File: src/rtl/vga_vscan_addr_pkg.sv
// Vertical-scan timing constants and shared types for the VGA pipeline.
// The horizontal timing stage imports the same package so both stages agree on geometry.
package vga_vscan_addr_pkg;

  localparam int unsigned LINES_TOTAL = 521;
  localparam int unsigned VSYNC_LINES = 2;
  localparam int unsigned VDISP_FIRST = 31;
  localparam int unsigned VDISP_LAST  = 510;
  localparam int unsigned CELL_CLKS   = 10;
  localparam int unsigned CELL_LINES  = 5;
  localparam int unsigned COLS        = 128;
  localparam int unsigned ROWS        = 96;

  localparam int unsigned LINE_W   = 10;
  localparam int unsigned ADDR_W   = 14;
  localparam int unsigned COL_W    = 7;
  localparam int unsigned SUBCOL_W = 4;
  localparam int unsigned SUBROW_W = 3;

  typedef logic [LINE_W-1:0]   line_t;
  typedef logic [ADDR_W-1:0]   addr_t;
  typedef logic [COL_W-1:0]    col_t;
  typedef logic [SUBCOL_W-1:0] subcol_t;
  typedef logic [SUBROW_W-1:0] subrow_t;

  localparam line_t   LINE_LAST     = line_t'(LINES_TOTAL - 1);
  localparam line_t   VSYNC_LAST    = line_t'(VSYNC_LINES - 1);
  localparam line_t   VDISP_FIRST_L = line_t'(VDISP_FIRST);
  localparam line_t   VDISP_LAST_L  = line_t'(VDISP_LAST);
  localparam subcol_t SUBCOL_LAST   = subcol_t'(CELL_CLKS - 1);
  localparam subrow_t SUBROW_LAST   = subrow_t'(CELL_LINES - 1);
  localparam col_t    COL_LAST      = col_t'(COLS - 1);
  localparam addr_t   ROW_STEP      = addr_t'(COLS);
  localparam addr_t   ROW_BASE_LAST = addr_t'((ROWS - 1) * COLS);

  typedef enum logic {
    LC_WAIT_SYNC,
    LC_RUN
  } lc_state_e;

  typedef struct packed {
    logic r;
    logic g;
    logic b;
  } rgb_t;

endpackage

File: src/rtl/vga_vscan_addr_line_counter.sv
// Line sync edge detect, frame line counter and registered vsync/vdisplay flags.
// Until the first hsync fall after reset the counter is unsynchronised: vsync idles high.
module vga_line_counter
  import vga_vscan_addr_pkg::*;
(
  input  logic  clk,
  input  logic  reset,
  input  logic  hsync_i,
  output logic  line_start_o,
  output line_t line_o,
  output logic  vsync_o,
  output logic  vdisplay_o
);

  lc_state_e state_q;
  logic      hsync_prev_q;
  line_t     line_q;
  logic      vsync_q;
  logic      vdisplay_q;
  logic      line_start;

  assign line_start = hsync_prev_q & ~hsync_i;

  // Flags are computed from the line being entered so they change with line_q.
  always_ff @(posedge clk or posedge reset) begin
    if (reset) begin
      state_q      <= LC_WAIT_SYNC;
      hsync_prev_q <= 1'b1;
      line_q       <= '0;
      vsync_q      <= 1'b1;
      vdisplay_q   <= 1'b0;
    end else begin
      hsync_prev_q <= hsync_i;
      if (line_start) begin
        case (state_q)
          LC_WAIT_SYNC: begin
            state_q    <= LC_RUN;
            line_q     <= '0;
            vsync_q    <= 1'b0;
            vdisplay_q <= 1'b0;
          end
          LC_RUN: begin
            if (line_q == LINE_LAST) begin
              line_q     <= '0;
              vsync_q    <= 1'b0;
              vdisplay_q <= 1'b0;
            end else begin
              line_q     <= line_q + line_t'(1);
              vsync_q    <= (line_q >= VSYNC_LAST);
              vdisplay_q <= (line_q >= (VDISP_FIRST_L - line_t'(1))) &&
                            (line_q < VDISP_LAST_L);
            end
          end
          default: state_q <= LC_WAIT_SYNC;
        endcase
      end
    end
  end

  assign line_start_o = line_start;
  assign line_o       = line_q;
  assign vsync_o      = vsync_q;
  assign vdisplay_o   = vdisplay_q;

endmodule

File: src/rtl/vga_vscan_addr.sv
// Vertical scan and framebuffer addressing for a 128x96 cell display on 640x480 VGA.
// Generates VRAM read addresses and re-times colour and both syncs onto one output edge.
module vga_vscan_addr
  import vga_vscan_addr_pkg::*;
(
  input  logic              clk,
  input  logic              reset,
  input  logic              hsync_in,
  input  logic              display_time,
  output logic [ADDR_W-1:0] vram_addr,
  input  logic [2:0]        vram_data,
  output logic              vga_red,
  output logic              vga_green,
  output logic              vga_blue,
  output logic              vga_hsync,
  output logic              vga_vsync
);

  logic    line_start;
  line_t   line_cnt;
  logic    vsync_int;
  logic    vdisplay;
  logic    active;
  logic    row_first;
  logic    row_adv;

  subcol_t subcol_q, subcol_d;
  col_t    col_q, col_d;
  subrow_t subrow_q, subrow_d;
  addr_t   row_base_q, row_base_d;
  addr_t   addr_q, addr_d;

  logic [1:0] active_q;
  logic [1:0] hsync_q;
  logic       vsync_q;
  rgb_t       rgb_q;
  logic       hsync_out_q;
  logic       vsync_out_q;

  vga_line_counter u_line_counter (
    .clk          (clk),
    .reset        (reset),
    .hsync_i      (hsync_in),
    .line_start_o (line_start),
    .line_o       (line_cnt),
    .vsync_o      (vsync_int),
    .vdisplay_o   (vdisplay)
  );

  assign active = display_time & vdisplay;

  // line_cnt still holds the previous line while line_start is high.
  assign row_first = line_start && (line_cnt == (VDISP_FIRST_L - line_t'(1)));
  assign row_adv   = line_start && vdisplay && (line_cnt != VDISP_LAST_L);

  always_comb begin
    subcol_d   = subcol_q;
    col_d      = col_q;
    subrow_d   = subrow_q;
    row_base_d = row_base_q;
    addr_d     = '0;

    if (line_start || !active) begin
      subcol_d = '0;
      col_d    = '0;
    end else if (subcol_q == SUBCOL_LAST) begin
      subcol_d = '0;
      if (col_q != COL_LAST) begin
        col_d = col_q + col_t'(1);
      end
    end else begin
      subcol_d = subcol_q + subcol_t'(1);
    end

    if (row_first) begin
      subrow_d   = '0;
      row_base_d = '0;
    end else if (row_adv) begin
      if (subrow_q == SUBROW_LAST) begin
        subrow_d = '0;
        if (row_base_q != ROW_BASE_LAST) begin
          row_base_d = row_base_q + ROW_STEP;
        end
      end else begin
        subrow_d = subrow_q + subrow_t'(1);
      end
    end

    if (active) begin
      addr_d = row_base_q + addr_t'(col_q);
    end
  end

  always_ff @(posedge clk or posedge reset) begin
    if (reset) begin
      subcol_q    <= '0;
      col_q       <= '0;
      subrow_q    <= '0;
      row_base_q  <= '0;
      addr_q      <= '0;
      active_q    <= '0;
      hsync_q     <= '1;
      vsync_q     <= 1'b1;
      rgb_q       <= '0;
      hsync_out_q <= 1'b1;
      vsync_out_q <= 1'b1;
    end else begin
      subcol_q    <= subcol_d;
      col_q       <= col_d;
      subrow_q    <= subrow_d;
      row_base_q  <= row_base_d;
      addr_q      <= addr_d;
      active_q    <= {active_q[0], active};
      hsync_q     <= {hsync_q[0], hsync_in};
      vsync_q     <= vsync_int;
      rgb_q       <= active_q[1] ? rgb_t'(vram_data) : '0;
      hsync_out_q <= hsync_q[1];
      vsync_out_q <= vsync_q;
    end
  end

  assign vram_addr = addr_q;
  assign vga_red   = rgb_q.r;
  assign vga_green = rgb_q.g;
  assign vga_blue  = rgb_q.b;
  assign vga_hsync = hsync_out_q;
  assign vga_vsync = vsync_out_q;

endmodule
File: config.mk
export PLATFORM = asap7
export DESIGN_NAME = vga_vscan_addr
export DESIGN_NICKNAME = d
export VERILOG_FILES = /design/src/rtl/vga_vscan_addr_pkg.sv /design/src/rtl/vga_vscan_addr_line_counter.sv /design/src/rtl/vga_vscan_addr.sv
export SDC_FILE = /design/constraint.sdc
export NUM_CORES = 1
export LEC_CHECK = 0
export BUFFER_PORTS_ARGS = -buffer_cell BUFx3_ASAP7_75t_R
export CAP_MARGIN = 20
export CORE_ASPECT_RATIO = 0.7
export CORE_MARGIN = 1
export CORE_UTILIZATION = 44
export CORNER = TC
export DETAILED_ROUTE_END_ITERATION = 7
export SLEW_MARGIN = 20
export SYNTH_ARGS = -nofsm -noshare
export SYNTH_HDL_FRONTEND = slang
export SYNTH_SLANG_ARGS = --single-unit
File: constraint.sdc
# times in ps, capacitances in fF
create_clock -name clk -period 300 [get_ports clk]
set_input_delay 0 -clock clk [delete_from_list [all_inputs] [get_ports clk]]
set_output_delay 0 -clock clk [all_outputs]
set_load 2 [all_outputs]
File: asap7_excerpts/config.mk
# Some lines of asap7/config.mk
# A value set with ?= is a default, which the design's own settings replace.
export DONT_USE_CELLS          = *x1p*_ASAP7* *xp*_ASAP7*
export DONT_USE_CELLS          += SDF* ICG*
export PLACE_DENSITY ?= 0.60
export MIN_ROUTING_LAYER       ?= M2
export MIN_CLK_ROUTING_LAYER   ?= M4
export MAX_ROUTING_LAYER       ?= M7
File: asap7_excerpts/tech.lef
# Some lines of asap7/lef/asap7_tech_1x_201209.lef
LAYER M2
  TYPE ROUTING ;
  DIRECTION HORIZONTAL ;
  WIDTH 0.018 ;
  PITCH 0.045 0.036 ;
END M2
LAYER M3
  TYPE ROUTING ;
  DIRECTION VERTICAL ;
  PITCH 0.036 ;
  WIDTH 0.018 ;
END M3
LAYER M4
  TYPE ROUTING ;
  DIRECTION HORIZONTAL ;
  PITCH 0.048 ;
  WIDTH 0.024 ;
END M4
LAYER M5
  TYPE ROUTING ;
  DIRECTION VERTICAL ;
  PITCH 0.048 ;
  WIDTH 0.024 ;
END M5
LAYER M6
  TYPE ROUTING ;
  DIRECTION HORIZONTAL ;
  PITCH 0.064 ;
  WIDTH 0.032 ;
END M6
LAYER M7
  TYPE ROUTING ;
  DIRECTION VERTICAL ;
  PITCH 0.064 ;
  WIDTH 0.032 ;
  TYPE ROUTING ;
  DIRECTION VERTICAL ;
END M7
# Some lines of asap7/lef/asap7sc7p5t_28_R_1x_220121a.lef
SITE asap7sc7p5t
  CLASS CORE ;
  SIZE 0.054 BY 0.270 ;
END asap7sc7p5t
File: asap7_excerpts/setRC.tcl
# Some lines of asap7/setRC.tcl
# kohm/um and fF/um, for estimates until the routed wires are extracted.
set_layer_rc -layer M2 -resistance 4.62311E-02 -capacitance 1.84542E-01
set_layer_rc -layer M3 -resistance 3.63251E-02 -capacitance 1.53955E-01
set_layer_rc -layer M4 -resistance 2.03083E-02 -capacitance 1.89434E-01
set_layer_rc -layer M5 -resistance 1.93005E-02 -capacitance 1.71593E-01
set_layer_rc -layer M6 -resistance 1.18619E-02 -capacitance 1.76146E-01
set_layer_rc -layer M7 -resistance 1.25311E-02 -capacitance 1.47030E-01
set_wire_rc -signal -resistance 3.23151E-02 -capacitance 1.73323E-01
set_wire_rc -clock -resistance 5.13971E-02 -capacitance 1.44549E-01
File: asap7_excerpts/cells.lib
/* Excerpt of the cell library that the flow read, with its values unchanged. Cells: for some kinds
   of gate, the type with the most total area after synthesis (run 1). Some cells of the worst setup
   path after layout (run 1) are included. Some of that path's arcs have their delay table, in full.
   Further tables are examples, with their first few index points only. Units and nominal
   conditions, the same in each file, are given once. Other cells, attributes and tables are
   omitted. */
/* asap7/lib/NLDM/asap7sc7p5t_INVBUF_RVT_TT_nldm_220122.lib.gz */
library (asap7sc7p5t_INVBUF_RVT_TT_nldm_211120) {
  delay_model : table_lookup;
  capacitive_load_unit (1,ff);
  leakage_power_unit : "1pW";
  time_unit : "1ps";
  voltage_unit : "1V";
  nom_temperature : 25;
  nom_voltage : 0.7;
  operating_conditions (PVT_0P7V_25C) {
    process : 1;
    temperature : 25;
    voltage : 0.7;
  }
  cell (INVx1_ASAP7_75t_R) {
    area : 0.04374;
    leakage_power () {
      value : 51.1588;
    }
    pin (Y) {
      direction : output;
      function : "!A";
    }
    pin (A) {
      direction : input;
      capacitance : 0.619928;
      rise_capacitance : 0.619928;
      fall_capacitance : 0.619647;
    }
  }
}
/* asap7/lib/NLDM/asap7sc7p5t_OA_RVT_TT_nldm_211120.lib.gz */
library (asap7sc7p5t_OA_RVT_TT_nldm_211120) {
  lu_table_template (delay_template_7x7_x1) {
    variable_1 : input_net_transition;
    variable_2 : total_output_net_capacitance;
  }
  cell (OA211x2_ASAP7_75t_R) {
    area : 0.11664;
    pin (Y) {
      direction : output;
      function : "(A1 * B * C) + (A2 * B * C)";
      timing () {
        related_pin : "A2";
        timing_sense : positive_unate;
        timing_type : combinational;
        cell_rise (delay_template_7x7_x1) {
          index_1 ("5, 10, 20, 40, 80, 160, 320");
          index_2 ("1.44, 2.88, 5.76, 11.52, 23.04, 46.08, 92.16");
          values ( \
            "25.6202, 29.7488, 36.6536, 48.8495, 71.9812, 117.597, 208.579", \
            "26.9436, 31.0814, 37.9788, 50.1807, 73.312, 118.939, 209.918", \
            "29.9906, 34.1595, 41.0495, 53.2659, 76.3967, 122.02, 213", \
            "35.6082, 39.7212, 46.6285, 58.8418, 81.9002, 127.527, 218.516", \
            "43.3734, 47.622, 54.6366, 67.0652, 90.2958, 135.911, 226.918", \
            "53.8112, 58.2052, 65.3006, 77.6609, 101.165, 146.851, 237.911", \
            "66.3498, 71.3217, 78.7288, 91.3359, 114.407, 160.049, 251.19" \
          );
        }
      }
    }
    pin (A1) {
      direction : input;
      capacitance : 0.488092;
      rise_capacitance : 0.483123;
      fall_capacitance : 0.488092;
    }
    pin (A2) {
      direction : input;
      capacitance : 0.516908;
      rise_capacitance : 0.516651;
      fall_capacitance : 0.516908;
    }
    pin (B) {
      direction : input;
      capacitance : 0.393812;
      rise_capacitance : 0.393812;
      fall_capacitance : 0.387549;
    }
    pin (C) {
      direction : input;
      capacitance : 0.404454;
      rise_capacitance : 0.404454;
      fall_capacitance : 0.395856;
    }
  }
}
/* asap7/lib/NLDM/asap7sc7p5t_SEQ_RVT_TT_nldm_220123.lib */
library (asap7sc7p5t_SEQ_RVT_TT_nldm_220123) {
  power_lut_template (passive_power_template_7x1) {
    variable_1 : input_transition_time;
  }
  cell (DFFASRHQNx1_ASAP7_75t_R) {
    area : 0.37908;
    leakage_power () {
      value : 288.555;
    }
    pin (QN) {
      direction : output;
      function : "IQN";
    }
    pin (CLK) {
      direction : input;
      capacitance : 0.462899;
      rise_capacitance : 0.462899;
      fall_capacitance : 0.461096;
      internal_power () {
        when : "(!D * !RESETN * !SETN * !QN)";
        rise_power (passive_power_template_7x1) {
          index_1 ("5, 10");
          values ( \
            "0.267014, 0.264108" \
          );
        }
      }
    }
    pin (D) {
      direction : input;
      capacitance : 0.561679;
      rise_capacitance : 0.561679;
      fall_capacitance : 0.558755;
    }
    pin (RESETN) {
      direction : input;
      capacitance : 0.73979;
      rise_capacitance : 0.73979;
      fall_capacitance : 0.737324;
    }
    pin (SETN) {
      direction : input;
      capacitance : 1.07945;
      rise_capacitance : 1.07724;
      fall_capacitance : 1.07945;
    }
    ff (IQN,IQNN) {
      clear : "!SETN";
      clocked_on : "CLK";
      next_state : "!D";
      preset : "!RESETN";
    }
  }
}
/* asap7/lib/NLDM/asap7sc7p5t_SIMPLE_RVT_TT_nldm_211120.lib.gz */
library (asap7sc7p5t_SIMPLE_RVT_TT_nldm_211120) {
  lu_table_template (delay_template_7x7_x1) {
    variable_1 : input_net_transition;
    variable_2 : total_output_net_capacitance;
  }
  power_lut_template (power_template_7x7_x1) {
    variable_1 : input_transition_time;
    variable_2 : total_output_net_capacitance;
  }
  cell (AND3x1_ASAP7_75t_R) {
    area : 0.08748;
    leakage_power () {
      value : 100.76;
    }
    pin (Y) {
      direction : output;
      function : "(A * B * C)";
      internal_power () {
        related_pin : "C";
        rise_power (power_template_7x7_x1) {
          index_1 ("5, 10");
          index_2 ("0.72, 1.44, 2.88");
          values ( \
            "0.0961498, 0.100344, 0.104852", \
            "0.092988, 0.09699, 0.101525" \
          );
        }
      }
    }
    pin (A) {
      direction : input;
      capacitance : 0.589755;
      rise_capacitance : 0.589102;
      fall_capacitance : 0.589755;
    }
    pin (B) {
      direction : input;
      capacitance : 0.553015;
      rise_capacitance : 0.553015;
      fall_capacitance : 0.541101;
    }
    pin (C) {
      direction : input;
      capacitance : 0.55229;
      rise_capacitance : 0.55229;
      fall_capacitance : 0.539277;
    }
  }
  cell (NAND2x1_ASAP7_75t_R) {
    area : 0.08748;
    leakage_power () {
      value : 91.2355;
    }
    pin (Y) {
      direction : output;
      function : "(!A) + (!B)";
    }
    pin (A) {
      direction : input;
      capacitance : 0.990183;
      rise_capacitance : 0.990183;
      fall_capacitance : 0.953971;
    }
    pin (B) {
      direction : input;
      capacitance : 0.990331;
      rise_capacitance : 0.988843;
      fall_capacitance : 0.990331;
    }
  }
  cell (OR4x1_ASAP7_75t_R) {
    area : 0.10206;
    leakage_power () {
      value : 88.8269;
    }
    pin (Y) {
      direction : output;
      function : "(A) + (B) + (C) + (D)";
      timing () {
        related_pin : "A";
        timing_sense : positive_unate;
        timing_type : combinational;
        cell_rise (delay_template_7x7_x1) {
          index_1 ("5, 10, 20, 40, 80, 160, 320");
          index_2 ("0.72, 1.44, 2.88, 5.76, 11.52, 23.04, 46.08");
          values ( \
            "13.4965, 16.5622, 22.3852, 33.8105, 56.504, 101.923, 192.663", \
            "15.1914, 18.2426, 24.071, 35.4934, 58.1986, 103.6, 194.358", \
            "18.1063, 21.1593, 26.9953, 38.4484, 61.2003, 106.591, 197.345", \
            "21.9844, 25.084, 31.0253, 42.5013, 65.2726, 110.771, 201.442", \
            "26.9905, 30.1894, 36.0857, 47.6468, 70.5972, 115.995, 206.702", \
            "33.1237, 36.5243, 42.4789, 53.9516, 76.5842, 121.73, 212.78", \
            "39.431, 43.3331, 49.5891, 60.8946, 83.9338, 128.99, 220.046" \
          );
        }
      }
    }
    pin (A) {
      direction : input;
      capacitance : 0.596175;
      rise_capacitance : 0.596175;
      fall_capacitance : 0.592498;
    }
    pin (B) {
      direction : input;
      capacitance : 0.551855;
      rise_capacitance : 0.541074;
      fall_capacitance : 0.551855;
    }
    pin (C) {
      direction : input;
      capacitance : 0.547777;
      rise_capacitance : 0.537029;
      fall_capacitance : 0.547777;
    }
    pin (D) {
      direction : input;
      capacitance : 0.567232;
      rise_capacitance : 0.554792;
      fall_capacitance : 0.567232;
    }
  }
}
[Cells and area after synthesis (run 1), for the excerpt's cell types]
Instances and area
  DFFASRHQNx1: count 58, total area 21.987 um2
  AND3x1: count 28, total area 2.449 um2
  INVx1: count 50, total area 2.187 um2
  NAND2x1: count 14, total area 1.225 um2
  OR4x1: count 10, total area 1.021 um2
  OA211x2: count 3, total area 0.350 um2
  types not in the excerpt (28): count 113, total area 12.524 um2
  total: count 276, total area 41.743 um2

[Slew, load and delay along the final worst setup path (run 1)]
Extracted parasitics: loads include the wires, and delays are computed at the effective capacitance, not at the whole load.
Start of the path
  path kind: register to register
  clock arrival at the launching flip-flop: 60.6 ps
Arcs
  DFFASRHQNx1: arc CLK->QN, edge in and out rise->rise, wire delay to the input 0.0 ps, slew at the input 19.9 ps, fanout 6, load capacitance 5.12 fF, cell delay 80.8 ps, arrival at the output 141.4 ps
  OR4x1: arc A->Y, edge in and out rise->rise, wire delay to the input 0.3 ps, slew at the input 60.1 ps, fanout 6, load capacitance 5.32 fF, cell delay 42.9 ps, arrival at the output 184.6 ps
  OA31x2: arc A1->Y, edge in and out rise->rise, wire delay to the input 0.6 ps, slew at the input 52.1 ps, fanout 10, load capacitance 10.19 fF, cell delay 61.2 ps, arrival at the output 246.4 ps
  AND5x1: arc E->Y, edge in and out rise->rise, wire delay to the input 1.4 ps, slew at the input 53.7 ps, fanout 1, load capacitance 0.70 fF, cell delay 46.5 ps, arrival at the output 294.3 ps
  OA211x2: arc A2->Y, edge in and out rise->rise, wire delay to the input 0.1 ps, slew at the input 17.1 ps, fanout 1, load capacitance 0.63 fF, cell delay 26.7 ps, arrival at the output 321.1 ps
At the end point
  arrival: 321.1 ps
  data required time: 344.3 ps
  slack: 23.2 ps

==> summary.md, run 1 <==
| Metric | Value |
|---|---|
| Number of buffers created by CTS | `9` |
| Core Box Area | `90.91 µm²` |
| Delay-heaviest family, CP | `simple AND/OR/NAND/NOR gates` |
| Final HPWL DP | `522.7 µm` |
| Main flop type after synthesis | `DFFASRHQNx1` |
| Clock buffer depth | `2` |
| Run status | `finished clean` |
| Unique masters post-synth | `34` |
| Die extent in y | `10.15 µm` |
| Seq/Total Area, Yosys | `52.67%` |
| Synth area leader | `DFFASRHQNx1` |
| Wl on M2 | `338 µm` |
| Final Hold Viols | `0` |
| Via count | `2918` |
| Fill cells | `465` |
| Starting Density | `45.92%` |
| Total internal power | `0.4230 mW` |
| First-pass GRT wire length | `1202 µm` |
| Clock root buffer | `BUFx4` |
| Worst Path Max Fanout | `10` |
| Num ports | `26` |
| Clock sink count | `58` |
| Delay of the slowest critical-path stage | `81 ps` |
| Port buffer count | `25` |
| Number of gates resized after CTS | `0` |
| Die area | `138.4 µm²` |
| FFs w/ async S/R, synth | `100.0%` |
| Global route total overflow | `0` |
| Number of global-route vias before repair | `2497` |
| Worst EP arrival | `321 ps` |
| Share of layout cells above drive strength 1 | `27.41%` |
| Row cnt | `29` |
| Switching pwr | `0.2364 mW` |
| Final Max Slew Viols | `0` |
| Gate power share | `30.9%` |
| Min Clock Period, post-route | `276.8 ps` |
| Flop pwr share | `40.9%` |
| Pin count of the biggest net entering global routing | `39` |
| Pre-Repair DR Iteration Count | `2` |
| Placement Cell Area | `48.49 µm²` |
| Via-per-instance ratio | `6.456` |
| Yosys top cell area share | `52.67%` |
| Setup ws final | `23.20 ps` |
| Diodes inserted | `0` |
| Synthesis warning total | `1` |
| Crit share post-route | `92.27%` |
| M3 WL post-DR | `316 µm` |
| Final setup TNS | `0 ps` |
| Final design utilization | `56.70%` |
| Endpoints failing setup | `0` |
| CTS tree | `done` |
| Cells after Synth | `276` |
| Routed len/inst | `1.637 µm` |
| Largest cells by area after synthesis | `DFFASRHQNx1, AND3x1, INVx1` |
| Clk pwr share | `28.3%` |
| Slew margin rel. | `44.60%` |
| Antenna Nets Post-Route | `0` |
| Synth Register Bits | `58` |
| Sw Ratio | `35.84%` |
| Die width | `13.64 µm` |
| Most frequent cells in the layout | `DFFASRHQNx1, TIEHIx1, INVx1` |
| Final net count | `396` |
| H-tree depth | `3` |
| Final Cell Area | `51.54 µm²` |
| PwrDens | `12790 nW/µm²` |
| Worst Hold Class | `primary input to flop` |
| Area growth syn-to-layout | `23.47%` |
| Syn_area_per_cell | `0.1512 µm²` |
| Clk slew on worst S/H paths | `21 ps` |
| Peak VDD IR | `2.749 mV` |
| Worst EP required | `344 ps` |
| Max Clock Skew | `3.318 ps` |
| DR DRC count | `0` |
| M4 Routed Length | `67 µm` |
| Critical Path, Cell by Cell | `OR4x1 > OA31x2 > AND5x1 > OA211x2` |
| Initial DRC count | `43` |
| Worst slew pin tran | `177.3 ps` |
| Crit-path slowest cell | `DFFASRHQNx1` |
| Critical setup path kind | `flop to flop` |
| Drt total wl | `740 µm` |
| RSZ-0062 raised after global routing | `false` |
| Max-cap violations | `0` |
| Worst Setup Start Kind | `flop` |
| Fmax | `3613 MHz` |
| GRT Overall Usage | `7.046%` |
| Synth Cell Area | `41.74 µm²` |
| Worst slack, placed | `26.94 ps` |
| Routability-driven placement congestion ratio | `0.5584` |
| Worst setup EP type | `flop` |
| Clock latency on the worst-skew pair | `61 ps` |
| LEAKAGE | `34.23 nW` |
| CP Buf/Inv Count | `0` |
-- tightest hold or removal path: stages --
cell,delay [ps]
BUFx2,15
BUFx3,16
BUFx2,17
AND2x2,17
BUFx2,17
-- synth_stat cells (all sizes together), types with 7 or more instances --
cell and count:
OR3 11, DFFASRHQN 58, NOR2 11, OA21 7, OR5 8, BUF 12
AND2 13, NAND2 14, OAI21 7, OR4 10, INV 50, AND3 29
-- flip-flops by register name, summed over array words and instances, names as in the netlist, 2 cells and up --
| register | flops |
|---|---|
| vram_addr | 14 |
| u_line_counter.line_o | 10 |
| col_q | 7 |
| row_base_q | 7 |
| subcol_q | 4 |
| subrow_q | 3 |
| active_q | 2 |
| hsync_q | 2 |
-- logic make-up after synthesis --
kind of cell              synth area share [%]
AOI/OAI and AO/OA                        10.76
xor gates and xnor gates                 2.340
buffers and inverters                    7.649
DFF                                      52.67
other                                   0.1048
and+or+nand+nor                          26.48
-- power groups by stage --
stage	combinational, mW	clock (mW)	sequential [mW]
after floorplan	0.155	0	0.274
after global placement	0.197	0	0.274
after detailed placement	0.198	0	0.274
after CTS	0.202	0.190	0.269
after global routing	0.212	0.196	0.272
final	0.204	0.186	0.269
-- worst paths after layout --
path	to	cells after the start	start	slack, ps
worst max-delay path	row_base_q[8]	4	u_line_counter.line_o[1]	23
worst min-delay path	vga_blue	5	vram_data[0]	5
worst max register to register	row_base_q[8]	4	u_line_counter.line_o[1]	23
max in group asynchronous	row_base_q[11]	5	reset	193
worst min register to register	active_q[1]	1	active_q[0]	44
min in group asynchronous	vga_red	4	reset	9
-- final cells by class --
cell class	instances	area, µm²	share of cell area (%)
timing repair buffer	57	4.797	9.307
tie	58	2.537	4.922
tap	58	1.691	3.281
inverter	50	2.202	4.272
sequential	58	21.99	42.66
clock inverter	3	0.2333	0.4526
multi-input combinational	155	16.52	32.05
clock buffer	13	1.575	3.055
-- layer usage --
layer / share of wire (%) / vias to the layer above / GRT usage [%]
M5: 2.4 / 0 / 2.102
M3: 43 / 169 / 11.61
M6: 0 / 0 / 0
M1: - / 1095 / -
M4: 9.1 / 23 / 3.037
M7: 0 / - / 0
M2: 46 / 1631 / 18.20
-- what timing repair did --
item	4_1_cts	5_1_grt
hold buffers	17	0
setup buffers	0	0
hold endpoints to repair	53	0
-- stage by stage --
stage | hold WS, ps | total power [mW] | instances
floorplan | -10.38 | 0.4295 | 333
global placement | 10.50 | 0.4705 | 419
detailed placement | 10.56 | 0.4713 | 419
CTS | 2.514 | 0.6605 | 452
global route | 1.317 | 0.6807 | 452
finish | 4.757 | 0.6594 | 452
(Power assumes the default switching activity.)
==> inputs of run 2 (changes only) <==
Settings changed: ABC_AREA from default to 1.
==> run 2 against run 1 <==
Combinational power is 6% higher. First-iteration DRC count is 7.0% lower. Die area is 4.3% higher. Final cell count is 11% higher. Setup slack worse by 5.2 ps. Non-clock buffer count is 2 higher. Clock-buffer cell count is 2 lower. Hold slack worse by 0.058 ps. Clock power is 4% lower. Critical path type unchanged. Critical endpoint is now subrow_q[1]. Largest cell class unchanged. Largest power group unchanged.
==> summary.md, run 2 <==
| Metric | Value |
|---|---|
| Run status | `finished clean` |
| Routed len/inst | `1.441 µm (-12%)` |
| Worst EP arrival | `326 ps (+5 ps)` |
| Share of layout cells above drive strength 1 | `22.90% (-4.5 points)` |
| Critical Path, Cell by Cell | `NOR2x2 > NAND2x2 > NOR2x1 > INVx2 > NOR2x1 > BUFx6f > OR3x1 > NAND2x1` |
| First-pass GRT wire length | `1223 µm (+1.7%)` |
| Die width | `13.94 µm (+2.2%)` |
| Switching pwr | `0.2505 mW (+6.0%)` |
| R2R depth | `8 (+4)` |
| Flop2flop setup slack | `18 ps (-5 ps)` |
| Die extent in y | `10.36 µm (+2.0%)` |
| Delay of the slowest critical-path stage | `74 ps (-7 ps)` |
| Synthesis warning total | `1 (unchanged)` |
| Worst Setup SP | `u_line_counter.line_o[1]` |
| Final design utilization | `56.77% (+0.077 points)` |
| Starting Density | `45.62% (-0.30 points)` |
| Fmax | `3546 MHz (-1.9%)` |
| Antenna Nets Post-Route | `0 (unchanged)` |
| Row cnt | `30 (+3.4%)` |
| Top post-synthesis cells by count | `INVx1, DFFASRHQNx1, NAND2x1` |
| H-tree depth | `3 (unchanged)` |
| Initial DRC count | `40 (-7.0%)` |
| Yosys top cell area share | `50.08% (-2.6 points)` |
| Final HPWL DP | `531.1 µm (+1.6%)` |
| Crit share post-route | `94.01% (+1.7 points)` |
| Routability-driven placement congestion ratio | `0.5462 (-2.2%)` |
| Clock buffer depth | `2 (unchanged)` |
| Delay-heaviest family, CP | `simple AND/OR/NAND/NOR gates` |
| Worst slew pin tran | `123.2 ps (-54.08 ps)` |
| Count leader, synth | `INVx1` |
| CTS tree | `done` |
| Crit-path slowest cell | `DFFASRHQNx1` |
| Max reg flops | `14 (unchanged)` |
| Final Max Slew Viols | `0 (unchanged)` |
| M4 Routed Length | `57 µm (-15%)` |
| Die area | `144.4 µm² (+4.3%)` |
| Port buffer count | `25 (unchanged)` |
| Worst EP required | `344 ps (about the same)` |
| Global route total overflow | `0 (unchanged)` |
| GRT Overall Usage | `6.641% (-0.41 points)` |
| Max Clock Skew | `3.984 ps (+0.6657 ps)` |
| Main flop type after synthesis | `DFFASRHQNx1` |
| Unique masters post-synth | `29 (-15%)` |
| CP most frequent cell | `NOR2x1` |
| Gate power share | `33.2% (+2.3 points)` |
| R2R Path Start | `u_line_counter.line_o[1]` |
| RSZ-0062 raised after global routing | `false` |
| Synth area leader | `DFFASRHQNx1` |
| Pin count of the biggest net entering global routing | `40 (+2.6%)` |
| Drt total wl | `722 µm (-2.4%)` |
| Most common cell after layout, fill and taps aside | `INVx1` |
| Worst Path Max Fanout | `9 (-1)` |
| Via-per-instance ratio | `5.780 (-10%)` |
| Clock sink count | `58 (unchanged)` |
| Num ports | `26 (unchanged)` |
| Diodes inserted | `0 (unchanged)` |
| Final setup TNS | `0 ps (unchanged)` |
| Min Clock Period, post-route | `282.0 ps (+5.225 ps)` |
| Final net count | `443 (+12%)` |
| Number of buffers created by CTS | `9 (unchanged)` |
| Peak VDD IR | `2.211 mV (-20%)` |
| M3 WL post-DR | `317 µm (+0.32%)` |
| Clk slew on worst S/H paths | `22 ps (about the same)` |
| Seq/Total Area, Yosys | `50.08% (-2.6 points)` |
| Clock latency on the worst-skew pair | `63 ps (+2 ps)` |
| Largest cells by area after synthesis | `DFFASRHQNx1, NAND2x1, NOR2x1` |
| End of the critical path | `subrow_q[1]` |
| Worst Setup Start Kind | `flop` |
| Critical Path Stages | `8 (+4)` |
| Sw Ratio | `38.35% (+2.5 points)` |
| FFs w/ async S/R, synth | `100.0% (unchanged)` |
| Endpoints failing setup | `0 (unchanged)` |
| Final Hold Viols | `0 (unchanged)` |
| PwrDens | `11960 nW/µm² (-6.5%)` |
| Slew margin rel. | `61.50% (+17 points)` |
| Pre-Repair DR Iteration Count | `2 (unchanged)` |
| Cells after Synth | `312 (+13%)` |
| Total internal power | `0.4028 mW (-4.8%)` |
| Clk pwr share | `27.3% (-1.0 points)` |
| Core Box Area | `96.23 µm² (+5.9%)` |
| Most frequent cells in the layout | `INVx1, DFFASRHQNx1, TIEHIx1` |
| Worst Hold Class | `primary input to async pin` |
| Via count | `2896 (-0.75%)` |
| Wl on M2 | `325 µm (-3.8%)` |
| Syn_area_per_cell | `0.1407 µm² (-7.0%)` |
| Synth Register Bits | `58 (unchanged)` |
| Number of gates resized after CTS | `0 (unchanged)` |
| Number of global-route vias before repair | `2735 (+9.5%)` |
| Clock root buffer | `BUFx4` |
| Max-cap violations | `0 (unchanged)` |
| Flop pwr share | `39.5% (-1.4 points)` |
| Worst reg2reg path endpoint | `subrow_q[1]` |
| Critical setup path kind | `flop to flop` |
| DR DRC count | `0 (unchanged)` |
| Area growth syn-to-layout | `24.44%` |
| Worst setup EP type | `flop` |
| Synth Cell Area | `43.90 µm² (+5.2%)` |
| LEAKAGE | `37.32 nW (+9.0%)` |
| CP Buf/Inv Count | `2 (+2)` |
-- run 2: worst register-to-register path, stage delays in order (launching register included) --
cell         delay, ps
DFFASRHQNx1         74
NOR2x2              24
NAND2x2             26
NOR2x1              24
INVx2               15
NOR2x1              26
BUFx6f              32
OR3x1               31
NAND2x1             13
-- run 2: area by class of cell --
| type | count | area (µm²) |
|---|---|---|
| fill | 537 | 41.60 |
| sequential | 58 | 21.99 |
| multi-input combinational | 183 | 18.66 |
| timing repair buffer | 59 | 4.972 |
| inverter | 67 | 2.989 |
| tie | 58 | 2.537 |
| tap | 60 | 1.750 |
| clock buffer | 11 | 1.298 |
| clock inverter | 5 | 0.4374 |
-- run 2: routing by layer --
layer,part of all wire [%],global-route usage [%],vias to the layer above
M7,0,0,-
M6,0,0,0
M5,2.9,2.399,0
M4,7.9,2.942,26
M3,44,11.49,109
M2,45,16.10,1609
M1,-,-,1152
-- run 2: through the flow --
| stage | power [mW] | hold WS (ps) | std cells | area, µm² | setup WS (ps) |
|---|---|---|---|---|---|
| 6_report | 0.6534 | 4.699 | 501 | 54.63 | 17.97 |
| 5_1_grt | 0.6785 | 5.309 | 501 | 54.63 | 5.320 |
| 4_1_cts | 0.6562 | 4.767 | 500 | 54.49 | 5.135 |
| 3_3_place_gp | 0.4736 | 6.593 | 463 | 51.22 | 11.09 |
| 2_1_floorplan | 0.4341 | -10.38 | 369 | 46.39 | 22.48 |
| 3_5_place_dp | 0.4737 | 6.575 | 463 | 51.22 | 5.529 |
-- run 2: worst min path at each step --
stage | endpoint | depth (start not counted) | slack, ps
2_1_floorplan | hsync_q[0] | 0 | -10
3_3_place_gp | hsync_q[0] | 1 | 7
5_1_grt | hsync_q[0] | 5 | 5
3_5_place_dp | hsync_q[0] | 1 | 7
6_report | u_line_counter.line_o[0] | 5 | 5
4_1_cts | u_line_counter.line_o[0] | 5 | 5
-- run 2: power by group through the flow --
stage / clock network, mW / logic (mW) / registers, mW
CTS: 0.181 / 0.217 / 0.258
detailed placement: 0 / 0.211 / 0.262
finish: 0.178 / 0.217 / 0.258
global route: 0.188 / 0.230 / 0.261
floorplan: 0 / 0.171 / 0.263
global placement: 0 / 0.211 / 0.262
-- run 2: timing repair --
item                                    4_1_cts  5_1_grt
hold buffers                                 21        0
endpoints found under the setup margin        0        7
endpoints found under the hold margin        43        0
setup buffers                                 0        1
-- run 2: cell families (layout without fill, tap and decap cells) --
kind of cell	after synthesis	count (layout)	synth area share, %
AO/OA/AOI/OAI	36	36	9.698
other	1	58	0.09963
XOR/XNOR	7	7	2.557
flip-flops	58	58	50.08
AND/OR/NAND/NOR	140	140	30.26
buffers and inverters	70	142	7.307
